File: src/rtl/lemmings_dig_arbiter_if.sv
`default_nettype none
// ============================================================================
// Module   : lemmings_dig_arbiter_if
// Brief    : Bundle of request/status/tool signals between the player-input
//            layer, the lemming FSM array and the dig-tool arbiter.
//            master = request/status side, slave = arbiter side.
// Revision : 1.0 - initial release
// ============================================================================
interface lemmings_dig_arbiter_if #(
  parameter int N    = 4,
  parameter int IDW  = 2,
  parameter int CNTW = 8
);
  logic [N-1:0]    dig_req;
  logic [N-1:0]    digging;
  logic [N-1:0]    dig;
  logic [N-1:0]    grant;
  logic [IDW-1:0]  grant_id;
  logic            busy;
  logic            done;
  logic            abort;
  logic [CNTW-1:0] dig_count;

  modport master (
    output dig_req, digging,
    input  dig, grant, grant_id, busy, done, abort, dig_count
  );

  modport slave (
    input  dig_req, digging,
    output dig, grant, grant_id, busy, done, abort, dig_count
  );
endinterface
`default_nettype wire

File: src/rtl/lemmings_dig_arbiter.sv
`default_nettype none
// ============================================================================
// Module   : lemmings_dig_arbiter
// Brief    : Round-robin arbiter sharing one dig tool among N lemming FSMs.
//            Grants one lemming, drives its dig input until digging starts,
//            holds the grant through the dig, then cools down before the
//            next arbitration.
//            Optional macro LEMMINGS_DIG_TIMEOUT_EN: abort a grant whose
//            owner never starts digging within TIMEOUT cycles.
// Revision : 1.0 - initial release
// ============================================================================
module lemmings_dig_arbiter #(
  parameter int N       = 4,
  parameter int IDW     = 2,
  parameter int COOL    = 3,
  parameter int TIMEOUT = 8,
  parameter int CNTW    = 8
) (
  input  logic                  clk,
  input  logic                  areset,
  lemmings_dig_arbiter_if.slave bus
);

  // Timer serves both the WAIT timeout and the cooldown, so size for the longer.
  localparam int MAXT  = (TIMEOUT > COOL) ? TIMEOUT : COOL;
  localparam int TMR_W = $clog2(MAXT);

  typedef enum logic [1:0] {
    S_IDLE   = 2'd0,
    S_WAIT   = 2'd1,
    S_ACTIVE = 2'd2,
    S_COOL   = 2'd3
  } state_t;

  state_t          state_q, state_d;
  logic [N-1:0]    grant_q, grant_d;
  logic [IDW-1:0]  gid_q,   gid_d;
  logic [IDW-1:0]  last_q,  last_d;
  logic [TMR_W-1:0] tmr_q,  tmr_d;
  logic [CNTW-1:0] cnt_q,   cnt_d;
  logic            done_q,  done_d;
  logic            abort_q, abort_d;

  logic            pick_valid;
  logic [IDW-1:0]  pick_id;
  logic            w_owner_digging;

  // Round-robin pick: lowest requester above last, else lowest requester overall.
  always_comb begin : p_pick
    logic           hi_v;
    logic [IDW-1:0] hi_id;
    logic [IDW-1:0] lo_id;
    hi_v       = 1'b0;
    hi_id      = '0;
    lo_id      = '0;
    pick_valid = |bus.dig_req;
    for (int i = N - 1; i >= 0; i--) begin
      if (bus.dig_req[i]) begin
        lo_id = IDW'(i);
        if (IDW'(i) > last_q) begin
          hi_v  = 1'b1;
          hi_id = IDW'(i);
        end
      end
    end
    pick_id = hi_v ? hi_id : lo_id;
  end

  // Only the current owner's digging status matters.
  assign w_owner_digging = |(bus.digging & grant_q);

  // State and datapath registers, cleared asynchronously.
  always_ff @(posedge clk or negedge areset) begin
    if (!areset) begin
      state_q <= S_IDLE;
      grant_q <= '0;
      gid_q   <= '0;
      last_q  <= IDW'(N - 1);
      tmr_q   <= '0;
      cnt_q   <= '0;
      done_q  <= 1'b0;
      abort_q <= 1'b0;
    end else begin
      state_q <= state_d;
      grant_q <= grant_d;
      gid_q   <= gid_d;
      last_q  <= last_d;
      tmr_q   <= tmr_d;
      cnt_q   <= cnt_d;
      done_q  <= done_d;
      abort_q <= abort_d;
    end
  end

  // Next-state logic: arbitrate, wait for dig start, hold, cool down.
  always_comb begin
    state_d = state_q;
    grant_d = grant_q;
    gid_d   = gid_q;
    last_d  = last_q;
    tmr_d   = tmr_q;
    cnt_d   = cnt_q;
    done_d  = 1'b0;
    abort_d = 1'b0;
    unique case (state_q)
      S_IDLE: begin
        if (pick_valid) begin
          for (int i = 0; i < N; i++) begin
            grant_d[i] = (IDW'(i) == pick_id);
          end
          gid_d   = pick_id;
          last_d  = pick_id;
          tmr_d   = '0;
          state_d = S_WAIT;
        end
      end
      S_WAIT: begin
        if (w_owner_digging) begin
          state_d = S_ACTIVE;
          if (cnt_q != {CNTW{1'b1}}) begin
            cnt_d = cnt_q + 1'b1;
          end
        end
`ifdef LEMMINGS_DIG_TIMEOUT_EN
        else if (tmr_q == TMR_W'(TIMEOUT - 1)) begin
          state_d = S_COOL;
          tmr_d   = '0;
          abort_d = 1'b1;
        end else begin
          tmr_d = tmr_q + 1'b1;
        end
`endif
      end
      S_ACTIVE: begin
        if (!w_owner_digging) begin
          state_d = S_COOL;
          tmr_d   = '0;
          done_d  = 1'b1;
        end
      end
      S_COOL: begin
        if (tmr_q == TMR_W'(COOL - 1)) begin
          state_d = S_IDLE;
        end else begin
          tmr_d = tmr_q + 1'b1;
        end
      end
      default: state_d = S_IDLE;
    endcase
  end

  // Outputs are decoded from state and registers only.
  assign bus.dig       = (state_q == S_WAIT) ? grant_q : '0;
  assign bus.grant     = (state_q == S_WAIT || state_q == S_ACTIVE) ? grant_q : '0;
  assign bus.grant_id  = gid_q;
  assign bus.busy      = (state_q != S_IDLE);
  assign bus.done      = done_q;
  assign bus.dig_count = cnt_q;
`ifdef LEMMINGS_DIG_TIMEOUT_EN
  assign bus.abort     = abort_q;
`else
  assign bus.abort     = 1'b0;
`endif

endmodule
`default_nettype wire

File: src/flat_wrapper.sv
// flat-port wrapper written by rule: the top's interface ports become plain ports
module lemmings_dig_arbiter_flat 
#(
  parameter int N       = 4,
  parameter int IDW     = 2,
  parameter int COOL    = 3,
  parameter int TIMEOUT = 8,
  parameter int CNTW    = 8
)
  (clk, areset, bus_dig_req, bus_digging, bus_dig, bus_grant, bus_grant_id, bus_busy, bus_done, bus_abort, bus_dig_count);
  lemmings_dig_arbiter_if #(.N(N), .IDW(IDW), .CNTW(CNTW)) bus_i ();
  input  logic clk;
  input  logic areset;
  input wire logic [$bits(bus_i.dig_req)-1:0] bus_dig_req;
  input wire logic [$bits(bus_i.digging)-1:0] bus_digging;
  output wire logic [$bits(bus_i.dig)-1:0] bus_dig;
  output wire logic [$bits(bus_i.grant)-1:0] bus_grant;
  output wire logic [$bits(bus_i.grant_id)-1:0] bus_grant_id;
  output wire logic [$bits(bus_i.busy)-1:0] bus_busy;
  output wire logic [$bits(bus_i.done)-1:0] bus_done;
  output wire logic [$bits(bus_i.abort)-1:0] bus_abort;
  output wire logic [$bits(bus_i.dig_count)-1:0] bus_dig_count;
  assign bus_i.dig_req = bus_dig_req;
  assign bus_i.digging = bus_digging;
  assign bus_dig = bus_i.dig;
  assign bus_grant = bus_i.grant;
  assign bus_grant_id = bus_i.grant_id;
  assign bus_busy = bus_i.busy;
  assign bus_done = bus_i.done;
  assign bus_abort = bus_i.abort;
  assign bus_dig_count = bus_i.dig_count;
  lemmings_dig_arbiter #(.N(N), .IDW(IDW), .COOL(COOL), .TIMEOUT(TIMEOUT), .CNTW(CNTW)) u_core (.clk(clk), .areset(areset), .bus(bus_i));
endmodule
File: config.mk
export PLATFORM = ihp-sg13g2
export DESIGN_NAME = lemmings_dig_arbiter_flat
export DESIGN_NICKNAME = d
export VERILOG_FILES = /design/src/rtl/lemmings_dig_arbiter_if.sv /design/src/rtl/lemmings_dig_arbiter.sv /design/src/flat_wrapper.sv
export SDC_FILE = /design/constraint.sdc
export NUM_CORES = 1
export LEC_CHECK = 0
export ABC_AREA = 1
export BUFFER_PORTS_ARGS = -buffer_cell sg13g2_buf_2
export CAP_MARGIN = 20
export CORE_UTILIZATION = 40
export CTS_CLUSTER_DIAMETER = 120
export DETAILED_ROUTE_END_ITERATION = 6
export PLACE_DENSITY = 0.65
export SYNTH_ARGS = -nofsm -noshare
export SYNTH_HDL_FRONTEND = slang
export SYNTH_SLANG_ARGS = --single-unit
File: constraint.sdc
create_clock -name clk -period 1.26 [get_ports clk]
set_clock_uncertainty 0.15 [all_clocks]
set_input_delay 0.189 -clock clk [delete_from_list [all_inputs] [get_ports clk]]
set_output_delay 0.189 -clock clk [all_outputs]
set_load 0.005 [all_outputs]
Word level (Yosys, flattened, before mapping)
Index checks and enable logic that the tools add are counted.
{ "totals": {"in_bits": 10, "elab_cells": 67, "ff_bits": 22, "output_inout_bits": 21} }
{ "op_classes": {"n_eq_ne": 13, "muxes": 30, "n_bitwise": 1, "reduce_logical": 11, "addsub": 2, "order_cmp": 3} }
{ "ops": {"columns": ["operator", "n"], "rows": [
  ["$mux 2", 15],
  ["$mux 3", 3],
  ["$pmux 3 s3", 1],
  ["$add 8x1->8 const B", 1],
  ["$mux 1", 8],
  ["$mux 4", 2],
  ["$ne 8x8->1 const B", 1],
  ["$pmux 2 s4", 1],
  ["$reduce_and 4->1", 2],
  ["$reduce_or 4->1", 2],
  ["$ne 2x1->1 const B", 3],
  ["$and 4x4->4", 1],
  ["$eq 2x2->1 const A", 2],
  ["$eq 2x2->1 const B", 2],
  ["$gt 2x2->1 const A", 2],
  ["$logic_not 2->1", 2],
  ["$ne 2x2->1 const B", 2],
  ["$add 3x1->3 const B", 1],
  ["$eq 3x2->1 const B", 1],
  ["$reduce_and 3->1", 1],
  ["$reduce_bool 3->1", 1],
  ["$eq 1x2->1 const A", 1],
  ["$eq 2x1->1 const B", 1],
  ["$gt 1x2->1 const A", 1],
  ["3 further kinds", 3]
]} }

Longest topological paths before layout
Gate-level depths: netlist (run 1).
{ "logic_depth": {"ltp_word": 9, "mapped_depth": 8} }

Worst setup path after synthesis (run 1)
No wires, ideal clock.
{ "synth_timing": {"path_type": "reg-to-reg", "from": "reg u_core.cnt_q[0] (netlist: u_core.bus.dig_count[0])", "to": "reg u_core.cnt_q[0] (netlist: u_core.bus.dig_count[0])", "path_slack_ns": 0.079, "t_arrival_ns": 0.910, "setup_ns": 0.121, "synth_period_minus_slack_ns": 1.181, "path_stages_with_launch": 6, "path_cell_list": "dfrbpq_1 > nand3_1 > nor3_2 > nand4_1 > nand3_1 > nand2_1"} }
{ "synth_between": {"elab_chain_len": 2} }
{ "synth_rtl": {"columns": ["element", "line", "text"], "rows": [
  ["from (decl)", "lemmings_dig_arbiter.sv:40", "logic [CNTW-1:0] cnt_q, cnt_d;"],
  ["from (signal assigned)", "lemmings_dig_arbiter.sv:89", "cnt_q <= cnt_d;"],
  ["branches (longest 2 deep; another with $add 8x1->8)", null, null]
]} }
Parallel ways; which one is timed is not known.
A chain may end at the register's enable or synchronous reset.

Final worst setup path (run 1)
{ "layout_timing": {"from": "reg u_core.cnt_q[2] (netlist: u_core.bus.dig_count[2])", "to": "reg u_core.cnt_q[2] (netlist: u_core.bus.dig_count[2])"} }
Same word-level chain as after synthesis.

==> results.txt, run 1 <==
status: finished clean
largest net degree at the start of global routing: 9
Hold Fails Final Rpt: 0
deepest clock path buffer count: 2
initial antenna violation count: 0
Netlist cell types: 21
Tap Cells: 0
Residual DRC: 0
hold slack: 105 ps
Yosys reg bits: 22
max-fanout violation count: 0
startpoint types: flip-flop
hold path depth: 4
Wirelength per Cell: 21.2 um
layout net count: 225
power per cell area: 969 nW/um^2
die area: 11900 um^2
max frequency: 0.814 GHz
core box area: 5310 um^2
clk root buf: buf_4
worst min-delay path endpoint: u_core.bus.done$_DFF_PN0_
Clock Latency Late Sink: 190 ps
wire length on Metal2: 2.24 mm
Final ANT Viol Nets: 0
CTS tree: done
total global routing overflow: 0
Metal3 Use GR: 0.0826
Max Cap Viol: 0
worst reg-to-reg setup slack: 30 ps
Hold/Removal Path Class: input port to flip-flop
Crit Path Max Fanout: 6
R2R depth: 7
Syn Inst Count: 162
wire length of the first global-routing pass: 7.03 mm
# setup viols final: 0
GR Metal2 Demand/Resource: 0.135
IO Port Bufs: 29
Slew headroom: 0.930
DR vias: 1222
Core Util, Final: 0.515
Sink Count: 22
Tcrit/Tclk final: 0.975
Slew @ Worst Pin: 175 ps
row count: 19
Tmin final: 1230 ps
share of cells above drive strength 1: 0.242
worst r2r src: u_core.bus.dig_count[2]$_DFFE_PN0P_
Yosys warning total: 1
syn_nets: 172
RePlAce Congestion: 0.518
DP HPWL: 3.57 mm
Worst Path Arrival: 1150 ps
Seq/Total Area, Yosys: 0.488
Hold Buf Count CTS: 0
critical path class: flip-flop to flip-flop
via count of the first global-routing pass: 1138
Chip Height: 109 um
Worst Path Required: 1180 ps
max-slew violation count: 0
Metal3 routed WL: 1.99 mm
Routed Metal4 length: 317 um
Leak: 166 nW
R2R Path End: u_core.bus.dig_count[2]$_DFFE_PN0P_
setup TNS: 0 ps
H-tree levels: 2
Hold Path Origin: bus_digging[3]
ANT cells: 0
Tot GR Track Use: 0.0531
Setup crit end kind: flip-flop
Boundary Pins: 31
busiest metal layer after global routing: Metal2
P&R area growth vs syn: 23.9%
initial drt markers: 97
Num CTS Buffers: 5
CTS clk-pin slew, worst paths: 40 ps
Metal4 usage: 0.00202
Initial Util: 0.416
Routed WL: 4.55 mm
number of detailed-route iterations in the first pass: 4
Mapped Area: 2210 um^2
VDD IR-drop max: 9250 uV
Crit. Startpoint: u_core.bus.dig_count[2]$_DFFE_PN0P_
Via-to-Cell Ratio: 5.68
mean post-synth cell area: 13.6 um^2
chip width: 109 um
-- worst max-delay path, stage by stage (launching register included) --
cell and delay, ps:
dfrbpq_2 210, nand3_1 130, nor3_2 170, buf_1 120
nand4_1 80, buf_1 140, nand3_1 60, nand2_1 60
-- metrics by stage --
stage	cells	instance area, um^2	power (mW)	setup WS, ps
after floorplan	162	2210	1.92	79.2
after global placement	201	2540	2.24	78.5
after detailed placement	201	2540	2.27	13.5
after CTS	208	2630	2.58	18.7
after global routing	215	2740	2.83	-36.2
final	215	2740	2.65	31.5
-- worst max-delay path by stage --
stage / to / cells after the start / slack (ps)
floorplan: u_core.bus.dig_count[0]$_DFFE_PN0P_ / 5 / 80
CTS: bus_grant[0] / 5 / 20
global placement: u_core.tmr_q[0]$_DFFE_PN0P_ / 9 / 80
detailed placement: u_core.tmr_q[0]$_DFFE_PN0P_ / 9 / 10
finish: u_core.bus.dig_count[2]$_DFFE_PN0P_ / 7 / 30
global route: u_core.bus.dig_count[2]$_DFFE_PN0P_ / 7 / -40
-- kinds of logic after synthesis --
logic type,count (synthesis),share of synthesized area
and+or+nand+nor,90,0.334
buffers and inverters,25,0.0624
DFF,22,0.488
AOI/OAI and AO/OA,20,0.0863
xor gates and xnor gates,4,0.0263
other,1,0.00329
-- repair_timing --
item | in CTS | in global routing
setup endpoints to repair | 2 | 18
resized for setup | 1 | 15
setup buffers | 0 | 7
pin swaps | 0 | 10
-- state kept, by name, indices dropped and copies added, names as in the netlist --
name and count:
u_core.state_q 2, u_core.last_q 2, u_core.grant_q 4, u_core.tmr_q 3, u_core.bus.dig_count 8, u_core.bus.grant_id 2
u_core.bus.done 1
-- placed cells by master (no fill, tap or decap), types with 2 or more instances in the layout --
cell / count
nor2_1: 17
o21ai_1: 12
a21oi_1: 6
inv_2: 2
xnor2_1: 3
nand2b_1: 2
buf_1: 16
nor2b_1: 5
buf_4: 5
nor3_1: 3
dfrbpq_2: 2
nand2_1: 30
nor2_2: 7
nand2_2: 2
buf_2: 30
dfrbpq_1: 20
nand4_1: 3
inv_1: 24
nand3_1: 17
-- final cells by class --
cell class,count,area [um^2]
clock buffers,5,72.6
clock inverters,2,10.9
fillers,348,2570
inverters,24,134
multi-input cells,114,1020
flip-flops and latches,22,1080
tie cells,1,7.26
repair buffers,47,412
-- Yosys cell counts --
cell type / count / area, um^2
nand2_1: 32 / 232
inv_1: 24 / 131
nor2_1: 23 / 167
dfrbpq_1: 22 / 1080
nand3_1: 17 / 154
o21ai_1: 12 / 109
a21oi_1: 6 / 54.4
nor2b_1: 6 / 54.4
nand4_1: 3 / 32.7
nor3_1: 3 / 27.2
xnor2_1: 3 / 43.5
nand2b_1: 2 / 18.1
a21o_1: 1 / 12.7
a21oi_2: 1 / 14.5
buf_1: 1 / 7.26
nand3b_1: 1 / 12.7
nor2_2: 1 / 10.9
nor3_2: 1 / 16.3
nor4_1: 1 / 10.9
tielo: 1 / 7.26
xor2_1: 1 / 14.5
-- routing by layer --
layer   up-vias  share of wire
Metal1      641              -
Metal2      528           0.49
Metal3       53           0.44
Metal4        0          0.070
Metal5        -              0
-- power by group --
part | internal (mW) | switching, mW
registers | 1.29 | 0.108
clock network | 0.151 | 0.151
logic | 0.405 | 0.549
Note: power is estimated with default switching activity, not from simulation.
==> inputs of run 2 (changes only) <==
==> constraint.sdc (replaced) <==
create_clock -name clk -period 1.4 [get_ports clk]
set_clock_uncertainty 0.15 [all_clocks]
set_input_delay 0.21 -clock clk [delete_from_list [all_inputs] [get_ports clk]]
set_output_delay 0.21 -clock clk [all_outputs]
set_load 0.005 [all_outputs]
==> run 2 against run 1 <==
  * Clock power shrank 11%
  * Critical path depth is 2 lower
  * Register-to-register slack better by 60 ps
  * Utilization decreased by 2.7 points
  * Die area unchanged
  * Power down 15%
  * Critical path type unchanged
  * Largest power group unchanged
==> results.txt, run 2 (same netlist as run 1, synthesis figures left out) <==
status: finished clean
post-route cell area: 2590 um^2
R2R depth: 5
fillers: 338
Wirelength per Cell: 20.5 um
setup TNS: 0 ps
total placed instance area: 2510 um^2
max frequency: 0.766 GHz
Crit Path Max Fanout: 6
Routed WL: 4.16 mm
Max Cap Viol: 0
initial antenna violation count: 0
max-slew violation count: 0
RePlAce Congestion: 0.531
Leak: 177 nW
total global routing overflow: 0
Cells after DPL: 196
P&R area growth vs syn: 17.3%
wire length of the first global-routing pass: 6.65 mm
RSZ-0062 raised after global routing: false
Residual DRC: 0
Tot GR Track Use: 0.0509
DP HPWL: 3.41 mm
deepest clock path buffer count: 2
H-tree levels: 2
Via-to-Cell Ratio: 5.54
Tcrit/Tclk final: 0.932
cell family with most CP delay: simple AND/OR/NAND/NOR gates
largest net degree at the start of global routing: 9
Chip Height: 109 um
max-fanout violation count: 0
Core Util, Final: 0.488
IO Port Bufs: 29
most common cell after layout, fill and taps aside: nand2_1
Hold/Removal Path Class: input port to asynchronous set/reset pin
Tap Cells: 0
# setup viols final: 0
die area: 11900 um^2
Boundary Pins: 31
Hold Fails Final Rpt: 0
CP Depth: 5
initial drt markers: 66
Worst path max stage delay: 310 ps
share of cells above drive strength 1: 0.182
core box area: 5310 um^2
DR vias: 1124
critical path class: flip-flop to flip-flop
critical-path cell list: nand3_1 -> nor3_2 -> nand4_1 -> nand3_1 -> nand2_1
row count: 19
Post-CTS Setup Bufs: 0
Initial Util: 0.416
startpoint types: flip-flop
CTS tree: done
CTS clk-pin slew, worst paths: 40 ps
Worst Path Required: 1330 ps
Final ANT Viol Nets: 0
Slew @ Worst Pin: 311 ps
# resized after CTS: 0
Tmin final: 1300 ps
number of detailed-route iterations in the first pass: 4
hold slack: 97.9 ps
Setup crit end kind: flip-flop
CP max stage cell: nand4_1
most frequent cells in the layout: nand2_1 (32), buf_2 (29), inv_1 (26)
Clock Latency Late Sink: 190 ps
Cell Count, Final, Fillers Out: 203
power per cell area: 872 nW/um^2
via count of the first global-routing pass: 1146
Hold Buf Count CTS: 0
clk root buf: buf_4
Sink Count: 22
crit path buf inv count: 0
chip width: 109 um
cell repeated most along the worst path: nand3_1
layout net count: 213
Slew headroom: 0.876
max reg flops: 8
Num CTS Buffers: 5
VDD IR-drop max: 10300 uV
Worst Path Arrival: 1230 ps
ANT cells: 0
run 2: per-stage QoR:
stage	setup slack (ps)	power [mW]
floorplan	219	1.72
global placement	133	1.99
detailed placement	129	2.01
CTS	102	2.28
global route	10.0	2.42
finish	95.3	2.26
run 2: area by class of cell:
class / count / area, um^2 / area share
Clock buffer: 5 / 72.6 / 0.0280
Inverter: 24 / 131 / 0.0504
Sequential cell: 22 / 1080 / 0.416
Tie cell: 1 / 7.26 / 0.00280
Clock inverter: 2 / 10.9 / 0.00420
Timing Repair Buffer: 35 / 307 / 0.118
Multi-Input combinational cell: 114 / 985 / 0.380
run 2: worst paths after layout:
kind,start,to,slack (ps)
max in group asynchronous,areset,u_core.tmr_q[2]$_DFFE_PN0P_,710
worst min register to register,u_core.grant_q[0]$_DFFE_PN0P_,u_core.grant_q[0]$_DFFE_PN0P_,160
worst min-delay path,areset,u_core.last_q[1]$_DFFE_PN1P_,100
worst max-delay path,u_core.bus.dig_count[1]$_DFFE_PN0P_,u_core.bus.dig_count[3]$_DFFE_PN0P_,100
worst max register to register,u_core.bus.dig_count[1]$_DFFE_PN0P_,u_core.bus.dig_count[3]$_DFFE_PN0P_,100
min in group clk,bus_digging[3],u_core.bus.done$_DFF_PN0_,100
run 2: report_power, final:
part	switching, mW	internal [mW]	total, mW
Clock	0.134	0.136	0.270
Combinational	0.420	0.302	0.723
Sequential	0.111	1.15	1.27
Total	0.665	1.59	2.26
run 2: per-layer routing:
metal   track usage  wire, um  up-vias
Metal3       0.0823      1940       20
Metal1            -         -      621
Metal4            0        88        0
Metal2        0.127      2130      483
Metal5            0         0        -
run 2: worst register-to-register path, delay by kind of cell (launching register included):
family / cells / stage delay, ps
flops: 1 / 240
simple gates: 5 / 800
